### config.mk
export PLATFORM = ihp-sg13g2
export DESIGN_NAME = decode_stage
export DESIGN_NICKNAME = d
export VERILOG_FILES = /design/src/rtl/mollusc_pkg.sv /design/src/rtl/skid_buffer.sv /design/src/rtl/decode_stage.sv
export SDC_FILE = /design/constraint.sdc
export NUM_CORES = 1
export LEC_CHECK = 0
export ABC_AREA = 1
export BUFFER_PORTS_ARGS = -buffer_cell sg13g2_buf_4
export CORE_MARGIN = 22
export CORE_UTILIZATION = 59
export CTS_BUF_LIST = sg13g2_buf_8
export DETAILED_ROUTE_END_ITERATION = 6
export PLACE_DENSITY = 0.94
export SLEW_MARGIN = 10
export SYNTH_ARGS = -nofsm -noshare
export SYNTH_HDL_FRONTEND = slang
export SYNTH_SLANG_ARGS = --single-unit
### constraint.sdc
create_clock -name clk -period 3.3 [get_ports clk]
set_input_delay 0.165 -clock clk [delete_from_list [all_inputs] [get_ports clk]]
set_output_delay 0.165 -clock clk [all_outputs]
set_load 0.01 [all_outputs]
### src/rtl/mollusc_pkg.sv
// Shared definitions for the mollusc core: default field layout, the decoded
// instruction bundle and the privileged-register test used by decode and regfile.
package mollusc_pkg;

    localparam int DEF_INSTR_W   = 29;
    localparam int DEF_XLEN      = 32;
    localparam int DEF_REG_AW    = 4;
    localparam int DEF_PRIV_REGS = 4;
    localparam int DEF_RD_LSB    = 24;
    localparam int DEF_RM_LSB    = 14;
    localparam int DEF_RA_LSB    = 10;
    localparam int DEF_RB_LSB    = 6;

    localparam int UPPER_IMM_W   = 22;
    localparam int LOWER_IMM_W   = 10;
    localparam int SHIFTMODE_BIT = 23;
    localparam int AUI_MODE_BIT  = 22;

    // Decoded bundle at the default widths.
    typedef struct packed {
        logic [DEF_REG_AW-1:0]  ra_d;
        logic [DEF_REG_AW-1:0]  ra_m;
        logic [DEF_REG_AW-1:0]  ra_a;
        logic [DEF_REG_AW-1:0]  ra_b;
        logic [UPPER_IMM_W-1:0] upper_imm;
        logic [LOWER_IMM_W-1:0] lower_imm;
        logic                   shiftmode;
        logic                   aui_mode;
        logic [DEF_XLEN-1:0]    aui_val;
        logic [DEF_XLEN-1:0]    pc;
        logic                   priv;
        logic                   priv_fault;
    } decoded_t;

    // The top priv_regs addresses of the register file are privileged.
    function automatic logic is_priv_reg(input int unsigned addr,
                                         input int unsigned priv_regs,
                                         input int unsigned reg_aw = DEF_REG_AW);
        return (priv_regs != 0) && (addr >= ((32'd1 << reg_aw) - priv_regs));
    endfunction

endpackage

### src/rtl/skid_buffer.sv
// Two-entry valid/ready pipeline register (main output register plus one skid
// entry); in_ready depends only on registered state.
module skid_buffer #(
    parameter int WIDTH = 8
) (
    input  logic             clk,
    input  logic             rst,
    input  logic             flush,
    input  logic             in_valid,
    output logic             in_ready,
    input  logic [WIDTH-1:0] in_data,
    output logic             out_valid,
    input  logic             out_ready,
    output logic [WIDTH-1:0] out_data
);

    logic [WIDTH-1:0] main_reg;
    logic [WIDTH-1:0] skid_reg;
    logic             main_valid_reg;
    logic             skid_valid_reg;
    logic             accept;
    logic             consume;

    assign in_ready  = !skid_valid_reg;
    assign out_valid = main_valid_reg;
    assign out_data  = main_reg;

    assign accept  = in_valid && in_ready && !flush;
    assign consume = main_valid_reg && out_ready;

    always_ff @(posedge clk) begin
        if (rst) begin
            main_reg       <= '0;
            skid_reg       <= '0;
            main_valid_reg <= 1'b0;
            skid_valid_reg <= 1'b0;
        end else if (flush) begin
            main_valid_reg <= 1'b0;
            skid_valid_reg <= 1'b0;
        end else if (consume) begin
            if (skid_valid_reg) begin
                // Skid drains into main; in_ready was low so nothing new arrives.
                main_reg       <= skid_reg;
                main_valid_reg <= 1'b1;
                skid_valid_reg <= 1'b0;
            end else begin
                main_valid_reg <= accept;
                if (accept) begin
                    main_reg <= in_data;
                end
            end
        end else if (!main_valid_reg) begin
            main_valid_reg <= accept;
            if (accept) begin
                main_reg <= in_data;
            end
        end else if (accept) begin
            skid_reg       <= in_data;
            skid_valid_reg <= 1'b1;
        end
    end

endmodule

### src/rtl/decode_stage.sv
// Mollusc decode stage: splits the instruction into register fields and
// immediates, computes the AUI value and privilege fault, behind a skid buffer.
module decode_stage
    import mollusc_pkg::*;
#(
    parameter int INSTR_W   = DEF_INSTR_W,
    parameter int XLEN      = DEF_XLEN,
    parameter int REG_AW    = DEF_REG_AW,
    parameter int PRIV_REGS = DEF_PRIV_REGS,
    parameter int RD_LSB    = DEF_RD_LSB,
    parameter int RM_LSB    = DEF_RM_LSB,
    parameter int RA_LSB    = DEF_RA_LSB,
    parameter int RB_LSB    = DEF_RB_LSB
) (
    input  logic               clk,
    input  logic               rst,
    input  logic               flush,
    input  logic               in_valid,
    output logic               in_ready,
    input  logic [INSTR_W-1:0] in_instr,
    input  logic [XLEN-1:0]    in_pc,
    input  logic               in_priv,
    output logic               out_valid,
    input  logic               out_ready,
    output logic [REG_AW-1:0]  out_ra_d,
    output logic [REG_AW-1:0]  out_ra_m,
    output logic [REG_AW-1:0]  out_ra_a,
    output logic [REG_AW-1:0]  out_ra_b,
    output logic [21:0]        out_upper_imm,
    output logic [9:0]         out_lower_imm,
    output logic               out_shiftmode,
    output logic               out_aui_mode,
    output logic [XLEN-1:0]    out_aui_val,
    output logic [XLEN-1:0]    out_pc,
    output logic               out_priv,
    output logic               out_priv_fault,
    output logic [15:0]        fault_count
);

    typedef struct packed {
        logic [REG_AW-1:0]      ra_d;
        logic [REG_AW-1:0]      ra_m;
        logic [REG_AW-1:0]      ra_a;
        logic [REG_AW-1:0]      ra_b;
        logic [UPPER_IMM_W-1:0] upper_imm;
        logic [LOWER_IMM_W-1:0] lower_imm;
        logic                   shiftmode;
        logic                   aui_mode;
        logic [XLEN-1:0]        aui_val;
        logic [XLEN-1:0]        pc;
        logic                   priv;
        logic                   priv_fault;
    } bundle_t;

    localparam int BUNDLE_W  = $bits(bundle_t);
    localparam int NUM_FIELD = 4;
    localparam int FIELD_LSB [NUM_FIELD] = '{RD_LSB, RM_LSB, RA_LSB, RB_LSB};
    localparam int EXT_W     = (XLEN > 32) ? XLEN : 32;

    if (INSTR_W < 24) begin : g_bad_instr_w
        $error("decode_stage: INSTR_W must be at least 24");
    end

    logic [REG_AW-1:0]    field_addr [NUM_FIELD];
    logic [NUM_FIELD-1:0] field_priv;

    genvar gi;
    generate
        for (gi = 0; gi < NUM_FIELD; gi++) begin : g_field
            if (FIELD_LSB[gi] + REG_AW > INSTR_W) begin : g_bad_field
                $error("decode_stage: register field exceeds INSTR_W");
            end
            assign field_addr[gi] = in_instr[FIELD_LSB[gi] +: REG_AW];
            assign field_priv[gi] = is_priv_reg(32'(field_addr[gi]), PRIV_REGS, REG_AW);
        end
    endgenerate

    bundle_t             dec_bundle;
    bundle_t             out_bundle;
    logic [BUNDLE_W-1:0] out_bits;
    logic [EXT_W-1:0]    imm_wide;
    logic [XLEN-1:0]     aui_base;

    always_comb begin
        dec_bundle            = '0;
        dec_bundle.ra_d       = field_addr[0];
        dec_bundle.ra_m       = field_addr[1];
        dec_bundle.ra_a       = field_addr[2];
        dec_bundle.ra_b       = field_addr[3];
        dec_bundle.upper_imm  = in_instr[UPPER_IMM_W-1:0];
        dec_bundle.lower_imm  = in_instr[LOWER_IMM_W-1:0];
        dec_bundle.shiftmode  = in_instr[SHIFTMODE_BIT];
        dec_bundle.aui_mode   = in_instr[AUI_MODE_BIT];
        dec_bundle.pc         = in_pc;
        dec_bundle.priv       = in_priv;
        dec_bundle.priv_fault = !in_priv && (|field_priv);

        // Zero-extend before truncating so narrow XLEN simply drops high bits.
        imm_wide = dec_bundle.shiftmode ? EXT_W'({dec_bundle.upper_imm, 10'b0})
                                        : EXT_W'({dec_bundle.upper_imm, 2'b0});
        aui_base = dec_bundle.aui_mode ? in_pc : '0;
        dec_bundle.aui_val = aui_base + imm_wide[XLEN-1:0];
    end

    skid_buffer #(
        .WIDTH(BUNDLE_W)
    ) u_skid (
        .clk      (clk),
        .rst      (rst),
        .flush    (flush),
        .in_valid (in_valid),
        .in_ready (in_ready),
        .in_data  (dec_bundle),
        .out_valid(out_valid),
        .out_ready(out_ready),
        .out_data (out_bits)
    );

    assign out_bundle     = bundle_t'(out_bits);
    assign out_ra_d       = out_bundle.ra_d;
    assign out_ra_m       = out_bundle.ra_m;
    assign out_ra_a       = out_bundle.ra_a;
    assign out_ra_b       = out_bundle.ra_b;
    assign out_upper_imm  = out_bundle.upper_imm;
    assign out_lower_imm  = out_bundle.lower_imm;
    assign out_shiftmode  = out_bundle.shiftmode;
    assign out_aui_mode   = out_bundle.aui_mode;
    assign out_aui_val    = out_bundle.aui_val;
    assign out_pc         = out_bundle.pc;
    assign out_priv       = out_bundle.priv;
    assign out_priv_fault = out_bundle.priv_fault;

    logic [15:0] fault_count_reg;
    assign fault_count = fault_count_reg;

    // Counts completed handshakes, so a same-cycle flush still counts.
    always_ff @(posedge clk) begin
        if (rst) begin
            fault_count_reg <= '0;
        end else if (out_valid && out_ready && out_bundle.priv_fault
                     && fault_count_reg != 16'hFFFF) begin
            fault_count_reg <= fault_count_reg + 16'd1;
        end
    end

endmodule

==> metrics.csv, run 1 <==
metric,value,unit
status,"complete, no violations",
Max Clock Freq,0.3856,GHz
I/O Buffers,199,
via count,12368,
Worst slew margin,0.7881,
Mapped Avg Cell Area,14.54,um2
Post-Place Cells,2000,
Setup-failing EPs final,0,
synth top area cells,"dfrbpq_1, o21ai_1, a21oi_1, nand2_1, inv_1",
Largest register FFs,116,
Metal3 WL,21820,um
prevailing post-synth register cell,dfrbpq_1,
Ports,201,
CP most frequent cell,nand2_2,
CP arrival,2.74,ns
sequential area share after synthesis,0.5016,
WL per Instance,26.35,um
kind of critical path,input port to flip-flop,
Worst Skew,0.01191,ns
max cap viols,0,
Post-synth top cells,"o21ai_1, a21oi_1, dfrbpq_1",
Tot GR Track Use,0.1229,
share of cells above drive strength 1,0.1425,
Final #Nets,2107,
synthesized area,0.02227,mm2
CTS root buf,buf_8,
Max Root-Sink Buffers,3,
grt total ovfl,0,
setup TNS,0,ns
leakage,779.6,nW
Crit path required time,3.45,ns
yosys warns,1,
HP Class,input port to flip-flop,
# resized after CTS,0,
DRT iter0 DRCs,1024,
Slew Limit Fails,0,
"Cell Count, Final, Fillers Out",2042,
worst vdd ir,3694,uV
crit start category,input port,
initial antenna violation count,0,
Num CTS Buffers,38,
clock sinks,228,
Final HPWL DP,42930,um
#FFs+latches synth,228,
Die H,238.3,um
largest net degree at the start of global routing,9,
count of different cell masters after synthesis,30,
clk slew on worst S/H paths,0.03,ns
most frequent cell after synthesis,o21ai_1,
measured slew at the worst slew-check pin,0.5313,ns
number of inserted diodes,0,
DRC Markers,0,
post-CTS setup buffers,0,
vias in the first global route,11831,
Critical Path Fanout Max,8,
CP max-delay cell,o21ai_1,
pwr dens,218.7,mW/mm2
area grow syn2layout,25.91,%
later-pin clock latency in the skew report,0.28,ns
"area leader, netlist",dfrbpq_1,
Yosys top cell area share,0.5016,
Die X,238.3,um
length of routed wiring on Metal2,27840,um
Antenna Nets Post-Route,0,
Tapcells,0,
CP max stage delay,0.20,ns
DP Area,0.02706,mm2
RD Place Congestion,0.5485,
Routed WL,53810,um
Rows,51,
H-Tree Depth,3,
core area,0.03738,mm2
first-pass GRT wire length,82970,um
pins over their fanout limit,0,
Syn Inst Count,1531,
CP Capture Type,flip-flop,
DR WL Metal4,4081,um
RSZ-0062 raised after global routing,false,
via density per instance,6.057,
final critical-path share of the clock period,0.7858,
Starting Density,0.5957,
die area,0.05678,mm2
final count of hold timing violations,0,
post-route design area,0.02804,mm2
DR pass1 iterations,5,
CTS tree,done,
Tmin final,2.593,ns
Post-CTS Hold Buffers,0,
[cells by family after synthesis]
group                  after synthesis  synth area share
AND/OR/NAND/NOR                    407            0.1514
XOR/XNOR                            40           0.02607
flip-flops                         228            0.5016
AO/OA/AOI/OAI                      582            0.2412
other                                1         0.0003259
buffers and inverters              273           0.07936
[where the power goes]
part	switching (W)	internal (W)
combinational	0.000382	0.000237
sequential	0.0000394	0.00384
clock	0.000718	0.000919
[cell usage in the layout, fill, tap and decap left out, types with 16 or more instances in the layout]
master and n:
o21ai_1 308, a21oi_1 245, buf_1 151, xor2_1 16, buf_8 41, inv_1 164
xnor2_1 24, dfrbpq_1 228, tiehi 228, nor2_1 53, nand2_1 176, nand3_1 44
nor3_1 26, nand2_2 42, nand2b_1 31, buf_4 199, nor2b_1 21
[cell type report]
cell class / instances / area [um2]
flip-flops and latches: 228 / 11170
fillers: 1600 / 9346
multi-input cells: 1029 / 9324
repair buffers: 350 / 3984
tie cells: 228 / 1655
clock buffers: 41 / 967.1
inverters: 165 / 927.2
clock inverters: 1 / 10.89
[critical path, delay by kind of cell]
kind	cells	cell delay, ns
and+or+nand+nor	29	1.84
AOI/OAI and AO/OA	3	0.36
buffers and inverters	2	0.22
xor gates and xnor gates	1	0.15
[path summary, 6_finish.rpt]
path / from / end / slack [ns] / depth (start not counted)
min: rst / fault_count[15]$_SDFFE_PP0P_ / 0.05 / 2
min reg2reg: u_skid.skid_valid_reg$_SDFFE_PP0P_ / u_skid.skid_valid_reg$_SDFFE_PP0P_ / 0.29 / 2
max reg2reg: u_skid.skid_valid_reg$_SDFFE_PP0P_ / u_skid.out_data[2]$_SDFFE_PP0P_ / 1.00 / 10
max: in_instr[22] / u_skid.out_data[64]$_SDFFE_PP0P_ / 0.71 / 35
[per-stage QoR]
step	worst slack, ns	total power [W]	hold WS (ns)	utilization
after floorplan	0.9832	0.004242	0.2644	-
after global placement	0.6260	0.004490	0.2790	0.7238
after detailed placement	0.4925	0.004512	0.2821	0.7238
after CTS	0.7823	0.006117	0.03661	0.7500
after global routing	0.4875	0.006291	0.02796	0.7500
final	0.7070	0.006132	0.05284	0.7500
[routing by layer]
| layer | part of all wire | GRT usage | vias up |
|---|---|---|---|
| Metal5 | 0.0014 | 0 | - |
| Metal4 | 0.076 | 0.008244 | 14 |
| Metal2 | 0.52 | 0.3268 | 5676 |
| Metal3 | 0.41 | 0.1747 | 617 |
| Metal1 | - | - | 6061 |
Note: power is estimated with default switching activity, not from simulation.
==> run 2, diff against run 1 <==
==> constraint.sdc (replaced) <==
create_clock -name clk -period 2.44 [get_ports clk]
set_input_delay 0.122 -clock clk [delete_from_list [all_inputs] [get_ports clk]]
set_output_delay 0.122 -clock clk [all_outputs]
set_load 0.01 [all_outputs]
==> run 2 against run 1 <==
  * The run now ends with negative setup slack unresolved
  * Sequential share of layout area down 0.80 points
  * Largest power group unchanged
  * Critical path depth is 4 lower
  * Worst setup slack got worse by 0.87 ns
  * Register-to-register slack worse by 0.64 ns
  * Global-route usage increased by 0.14 points
  * Clock-buffer cell count up 1
==> metrics.csv, run 2 (same netlist as run 1, synthesis figures left out) <==
metric,value,unit
Tapcells,0,
P_sw,0.001546,W
Routed WL,56430,um
area grow syn2layout,28.49,%
failing checks,negative setup slack,
number of inserted diodes,0,
length of routed wiring on Metal2,28690,um
HP Class,input port to flip-flop,
Starting Density,0.5957,
measured slew at the worst slew-check pin,0.5203,ns
core area,0.03738,mm2
Rows,51,
leakage,754.7,nW
final critical-path share of the clock period,1.066,
pwr dens,291.7,mW/mm2
DRC Markers,0,
Largest register FFs,116,
grt total ovfl,0,
later-pin clock latency in the skew report,0.28,ns
Critical Path Fanout Max,5,
DR WL Metal4,5533,um
Antenna Nets Post-Route,0,
Crit path required time,2.60,ns
Switching Share,0.1853,
CP arrival,2.76,ns
Ports,201,
Max Clock Freq,0.3846,GHz
CP most frequent cell,buf_1,
WL per Instance,26.73,um
crit start category,input port,
Worst slew margin,0.7925,
CP max stage delay,0.18,ns
worst vdd ir,8806,uV
largest net degree at the start of global routing,9,
Worst Skew,0.009321,ns
multi-input combinational cell area,0.009328,mm2
I/O Buffers,199,
Comb pwr share,0.105,
clock sinks,228,
Pint,0.006799,W
Design Power,0.008346,W
CP Capture Type,flip-flop,
initial antenna violation count,0,
DR pass1 iterations,4,
Final WS setup,-0.1599,ns
DP Area,0.02714,mm2
final count of hold timing violations,0,
Max Root-Sink Buffers,3,
sequential power share,0.628,
Tot GR Track Use,0.1243,
DRT iter0 DRCs,1040,
share of cells above drive strength 1,0.1397,
CTS tree,done,
Final #Nets,2175,
vias in the first global route,11798,
Setup-failing EPs final,4,
post-route design area,0.02861,mm2
Die X,238.3,um
Slew Limit Fails,0,
Metal3 WL,22110,um
kind of critical path,input port to flip-flop,
most frequent cells in the layout,"o21ai_1, a21oi_1, dfrbpq_1, tiehi, buf_1",
via density per instance,6.038,
Crit path max-delay family,buffers and inverters,
Tmin final,2.600,ns
max cap viols,0,
CTS root buf,buf_8,
Die H,238.3,um
first-pass GRT wire length,83450,um
CP max-delay cell,xnor2_1,
Sequential Area,0.01117,mm2
via count,12747,
Clk pwr share,0.267,
Critical path buffers and inverters,24,
RD Place Congestion,0.5484,
pins over their fanout limit,0,
Num CTS Buffers,38,
"commonest non-fill, non-tap cell in the layout",o21ai_1,
clk slew on worst S/H paths,0.03,ns
H-Tree Depth,3,
# fillers,1570,
die area,0.05678,mm2
Final HPWL DP,43870,um
status,"finished, violations left",
## run 2: changes by cell type in the layout (fill, tap and decap cells not counted), sizes merged
cell         before  now
buf             391  459
dlygate4sd3       0    1
## run 2: worst paths after layout
| check | start | end | slack, ns | depth (start not counted) |
|---|---|---|---|---|
| worst min-delay path | in_priv | u_skid.skid_reg[1]$_SDFFE_PP0P_ | 0.04 | 3 |
| worst max-delay path | in_instr[22] | u_skid.out_data[39]$_SDFFE_PP0P_ | -0.16 | 31 |
| worst max register to register | u_skid.skid_valid_reg$_SDFFE_PP0P_ | u_skid.skid_reg[5]$_SDFFE_PP0P_ | 0.36 | 10 |
| worst min register to register | u_skid.skid_reg[113]$_SDFFE_PP0P_ | u_skid.skid_reg[113]$_SDFFE_PP0P_ | 0.30 | 2 |
## run 2: layout make-up
cell class,instances,share of cell area
clock buffers,42,0.03462
clock inverters,1,0.0001902
inverters,165,0.03240
multi-input cells,1029,0.3260
flip-flops and latches,228,0.3904
tie cells,228,0.05783
repair buffers,418,0.1586
## run 2: per-stage QoR
| stage | util | worst slack (ns) | hold slack (ns) | cells | setup TNS, ns |
|---|---|---|---|---|---|
| after detailed placement | 0.7259 | -0.1061 | 0.2825 | 2008 | -0.5056 |
| after floorplan | - | 0.1662 | 0.2343 | 1758 | 0 |
| after global placement | 0.7259 | 0.003259 | 0.2787 | 2008 | 0 |
| after global routing | 0.7654 | -0.2936 | 0.01944 | 2111 | -1.773 |
| final | 0.7654 | -0.1599 | 0.03598 | 2111 | -0.4591 |
| after CTS | 0.7530 | 0.1901 | 0.01904 | 2052 | 0 |
## run 2: routing by layer
| metal | GRT usage | share of wire | up-vias |
|---|---|---|---|
| Metal1 | - | - | 6193 |
| Metal2 | 0.3313 | 0.51 | 5825 |
| Metal3 | 0.1750 | 0.39 | 716 |
| Metal4 | 0.009771 | 0.098 | 13 |
| Metal5 | 0 | 0.0016 | - |
## run 2: power by group through the flow
stage                     sequential [W]  clock (W)  combinational [W]
final                            0.00524    0.00223           0.000876
after CTS                        0.00524    0.00222           0.000826
after global placement           0.00529          0           0.000790
after detailed placement         0.00529          0           0.000818
after floorplan                  0.00529          0           0.000445
after global routing             0.00525    0.00235           0.000957
## run 2: what timing repair did
item | 4_1_cts | 5_1_grt
gates resized for setup | 0 | 3
hold buffers | 1 | 0
hold endpoints to repair | 1 | 0
endpoints found under the setup margin | 0 | 5
setup buffers | 0 | 60
## run 2: worst register-to-register path, stage delays in order (launching register included)
cell and delay, ns:
dfrbpq_1 0.17, inv_1 0.07, nand3_1 0.10, buf_1 0.23, nor2_1 0.33, inv_1 0.30, buf_1 0.20, buf_1 0.17
buf_1 0.18, o21ai_1 0.13, a21oi_1 0.06
==> run 3, diff against run 2 <==
--- a/config.mk
+++ b/config.mk
@@ -11,7 +11,7 @@
 export CORE_UTILIZATION = 59
 export CTS_BUF_LIST = sg13g2_buf_8
 export DETAILED_ROUTE_END_ITERATION = 6
-export PLACE_DENSITY = 0.94
+export PLACE_DENSITY_LB_ADDON = 0.2
 export SLEW_MARGIN = 10
 export SYNTH_ARGS = -nofsm -noshare
 export SYNTH_HDL_FRONTEND = slang
==> run 3 against run 2 <==
  * The run now ends clean
  * Clock power about the same
  * Register-to-register slack better by 0.02 ns
  * Via count is 6.7% lower
  * Hold slack gained 0.0066 ns
  * Wire length is 9.6% lower
  * Critical path depth decreased by 4
==> metrics.csv, run 3 (same netlist as run 1, synthesis figures left out) <==
metric,value,unit
area grow syn2layout,26.81,%
Post-Place Cells,2009,
leakage,742.0,nW
share of cells above drive strength 1,0.1423,
final critical-path share of the clock period,0.9683,
CTS root buf,buf_8,
DRC Markers,0,
Starting Density,0.5957,
Crit path required time,2.60,ns
H-Tree Depth,3,
pins over their fanout limit,0,
Final HPWL DP,41710,um
"Core Util, Final",0.7554,
CTS tree,done,
core area,0.03738,mm2
first-pass GRT wire length,78510,um
measured slew at the worst slew-check pin,0.3922,ns
Largest register FFs,116,
Max Root-Sink Buffers,3,
status,"complete, no violations",
Die H,238.3,um
via density per instance,5.759,
Setup-failing EPs final,0,
DRT iter0 DRCs,764,
vias in the first global route,11630,
HP Start,in_pc[30],
Final #Nets,2131,
"commonest non-fill, non-tap cell in the layout",o21ai_1,
Max Clock Freq,0.4232,GHz
DR pass1 iterations,5,
"Cell Count, Final, Fillers Out",2066,
Tot GR Track Use,0.1161,
RD Place Congestion,0.5576,
grt total ovfl,0,
initial antenna violation count,0,
# fillers,1723,
clk slew on worst S/H paths,0.03,ns
Antenna Nets Post-Route,0,
die area,0.05678,mm2
most frequent cells in the layout,"o21ai_1, a21oi_1, dfrbpq_1, tiehi, buf_4",
Die X,238.3,um
via count,11899,
Routed WL,51020,um
I/O Buffers,199,
HP Class,input port to flip-flop,
Tmin final,2.363,ns
Slew Limit Fails,0,
later-pin clock latency in the skew report,0.28,ns
worst vdd ir,8355,uV
Critical Path Fanout Max,8,
Rows,51,
CP Capture Type,flip-flop,
Num CTS Buffers,38,
Critical path origin,in_instr[23],
Reg-to-Reg Start,u_skid.skid_valid_reg$_SDFFE_PP0P_,
Worst Skew,0.01064,ns
pwr dens,293.2,mW/mm2
max cap viols,0,
largest net degree at the start of global routing,9,
multi-input combinational cell area,0.009331,mm2
crit start category,input port,
number of inserted diodes,0,
final count of hold timing violations,0,
Worst slew margin,0.8436,
Ports,201,
clock sinks,228,
Sequential Area,0.01117,mm2
WL per Instance,24.70,um
CP arrival,2.52,ns
Tapcells,0,
kind of critical path,input port to flip-flop,
## run 3: worst paths after layout
path / cells past startpoint / endpoint / slack, ns
max: 27 / u_skid.out_data[50]$_SDFFE_PP0P_ / 0.08
min: 3 / u_skid.skid_reg[32]$_SDFFE_PP0P_ / 0.04
max reg2reg: 9 / u_skid.skid_reg[15]$_SDFFE_PP0P_ / 0.38
min reg2reg: 2 / u_skid.skid_reg[4]$_SDFFE_PP0P_ / 0.29
## run 3: metrics by stage
stage               setup WS (ns)   TNS, ns  total power (W)  hold slack, ns  area [um2]
CTS                        0.2069         0         0.008275         0.02264       28120
global placement          0.02453         0         0.006079          0.2779       27130
detailed placement       -0.09008   -0.2795         0.006101          0.2849       27130
finish                    0.07728         0         0.008281         0.04255       28240
global route             -0.02091  -0.02938         0.008505         0.02197       28240
floorplan                  0.1662         0         0.005737          0.2343       23920
## run 3: power breakdown
group          internal (W)  total, W  switching, W
combinational      0.000328  0.000832      0.000503
sequential          0.00519   0.00524     0.0000505
clock               0.00124   0.00221      0.000967
total               0.00676   0.00828       0.00152
## run 3: final cells by class
cell class / count / share of cell area
Tie cell: 228 / 0.05860
Inverter: 165 / 0.03283
Sequential cell: 228 / 0.3955
Timing Repair Buffer: 374 / 0.1480
Clock buffer: 41 / 0.03425
Clock inverter: 1 / 0.0003855
Multi-Input combinational cell: 1029 / 0.3304
## run 3: timing repair
action	in CTS	in global routing
hold buffers	1	0
resized for setup	0	3
hold endpoints to repair	4	0
setup endpoints to repair	0	2
setup buffers	0	14
## run 3: worst max-delay path: stages
cell and delay, ns:
buf_8 0.07, buf_1 0.13, buf_2 0.15, o21ai_1 0.14, nand2b_1 0.12, nor2b_1 0.12, nand2_2 0.08, nand2_2 0.04
nand2_2 0.06, nand2_2 0.05, nand3_1 0.14, nand2_2 0.06, nand3_1 0.12, buf_1 0.10, buf_1 0.06, buf_1 0.06
buf_1 0.06, buf_1 0.07, buf_1 0.06, buf_1 0.07, buf_1 0.06, buf_1 0.06, buf_1 0.07, nand2b_1 0.04
xor2_1 0.20, o21ai_1 0.10, a21oi_1 0.07
## run 3: metal layers
metal | part of all wire | wire [um] | track usage
Metal3 | 0.42 | 21560 | 0.1764
Metal5 | 0.0018 | 94 | 0
Metal2 | 0.53 | 27140 | 0.3013
Metal4 | 0.044 | 2226 | 0.0003817
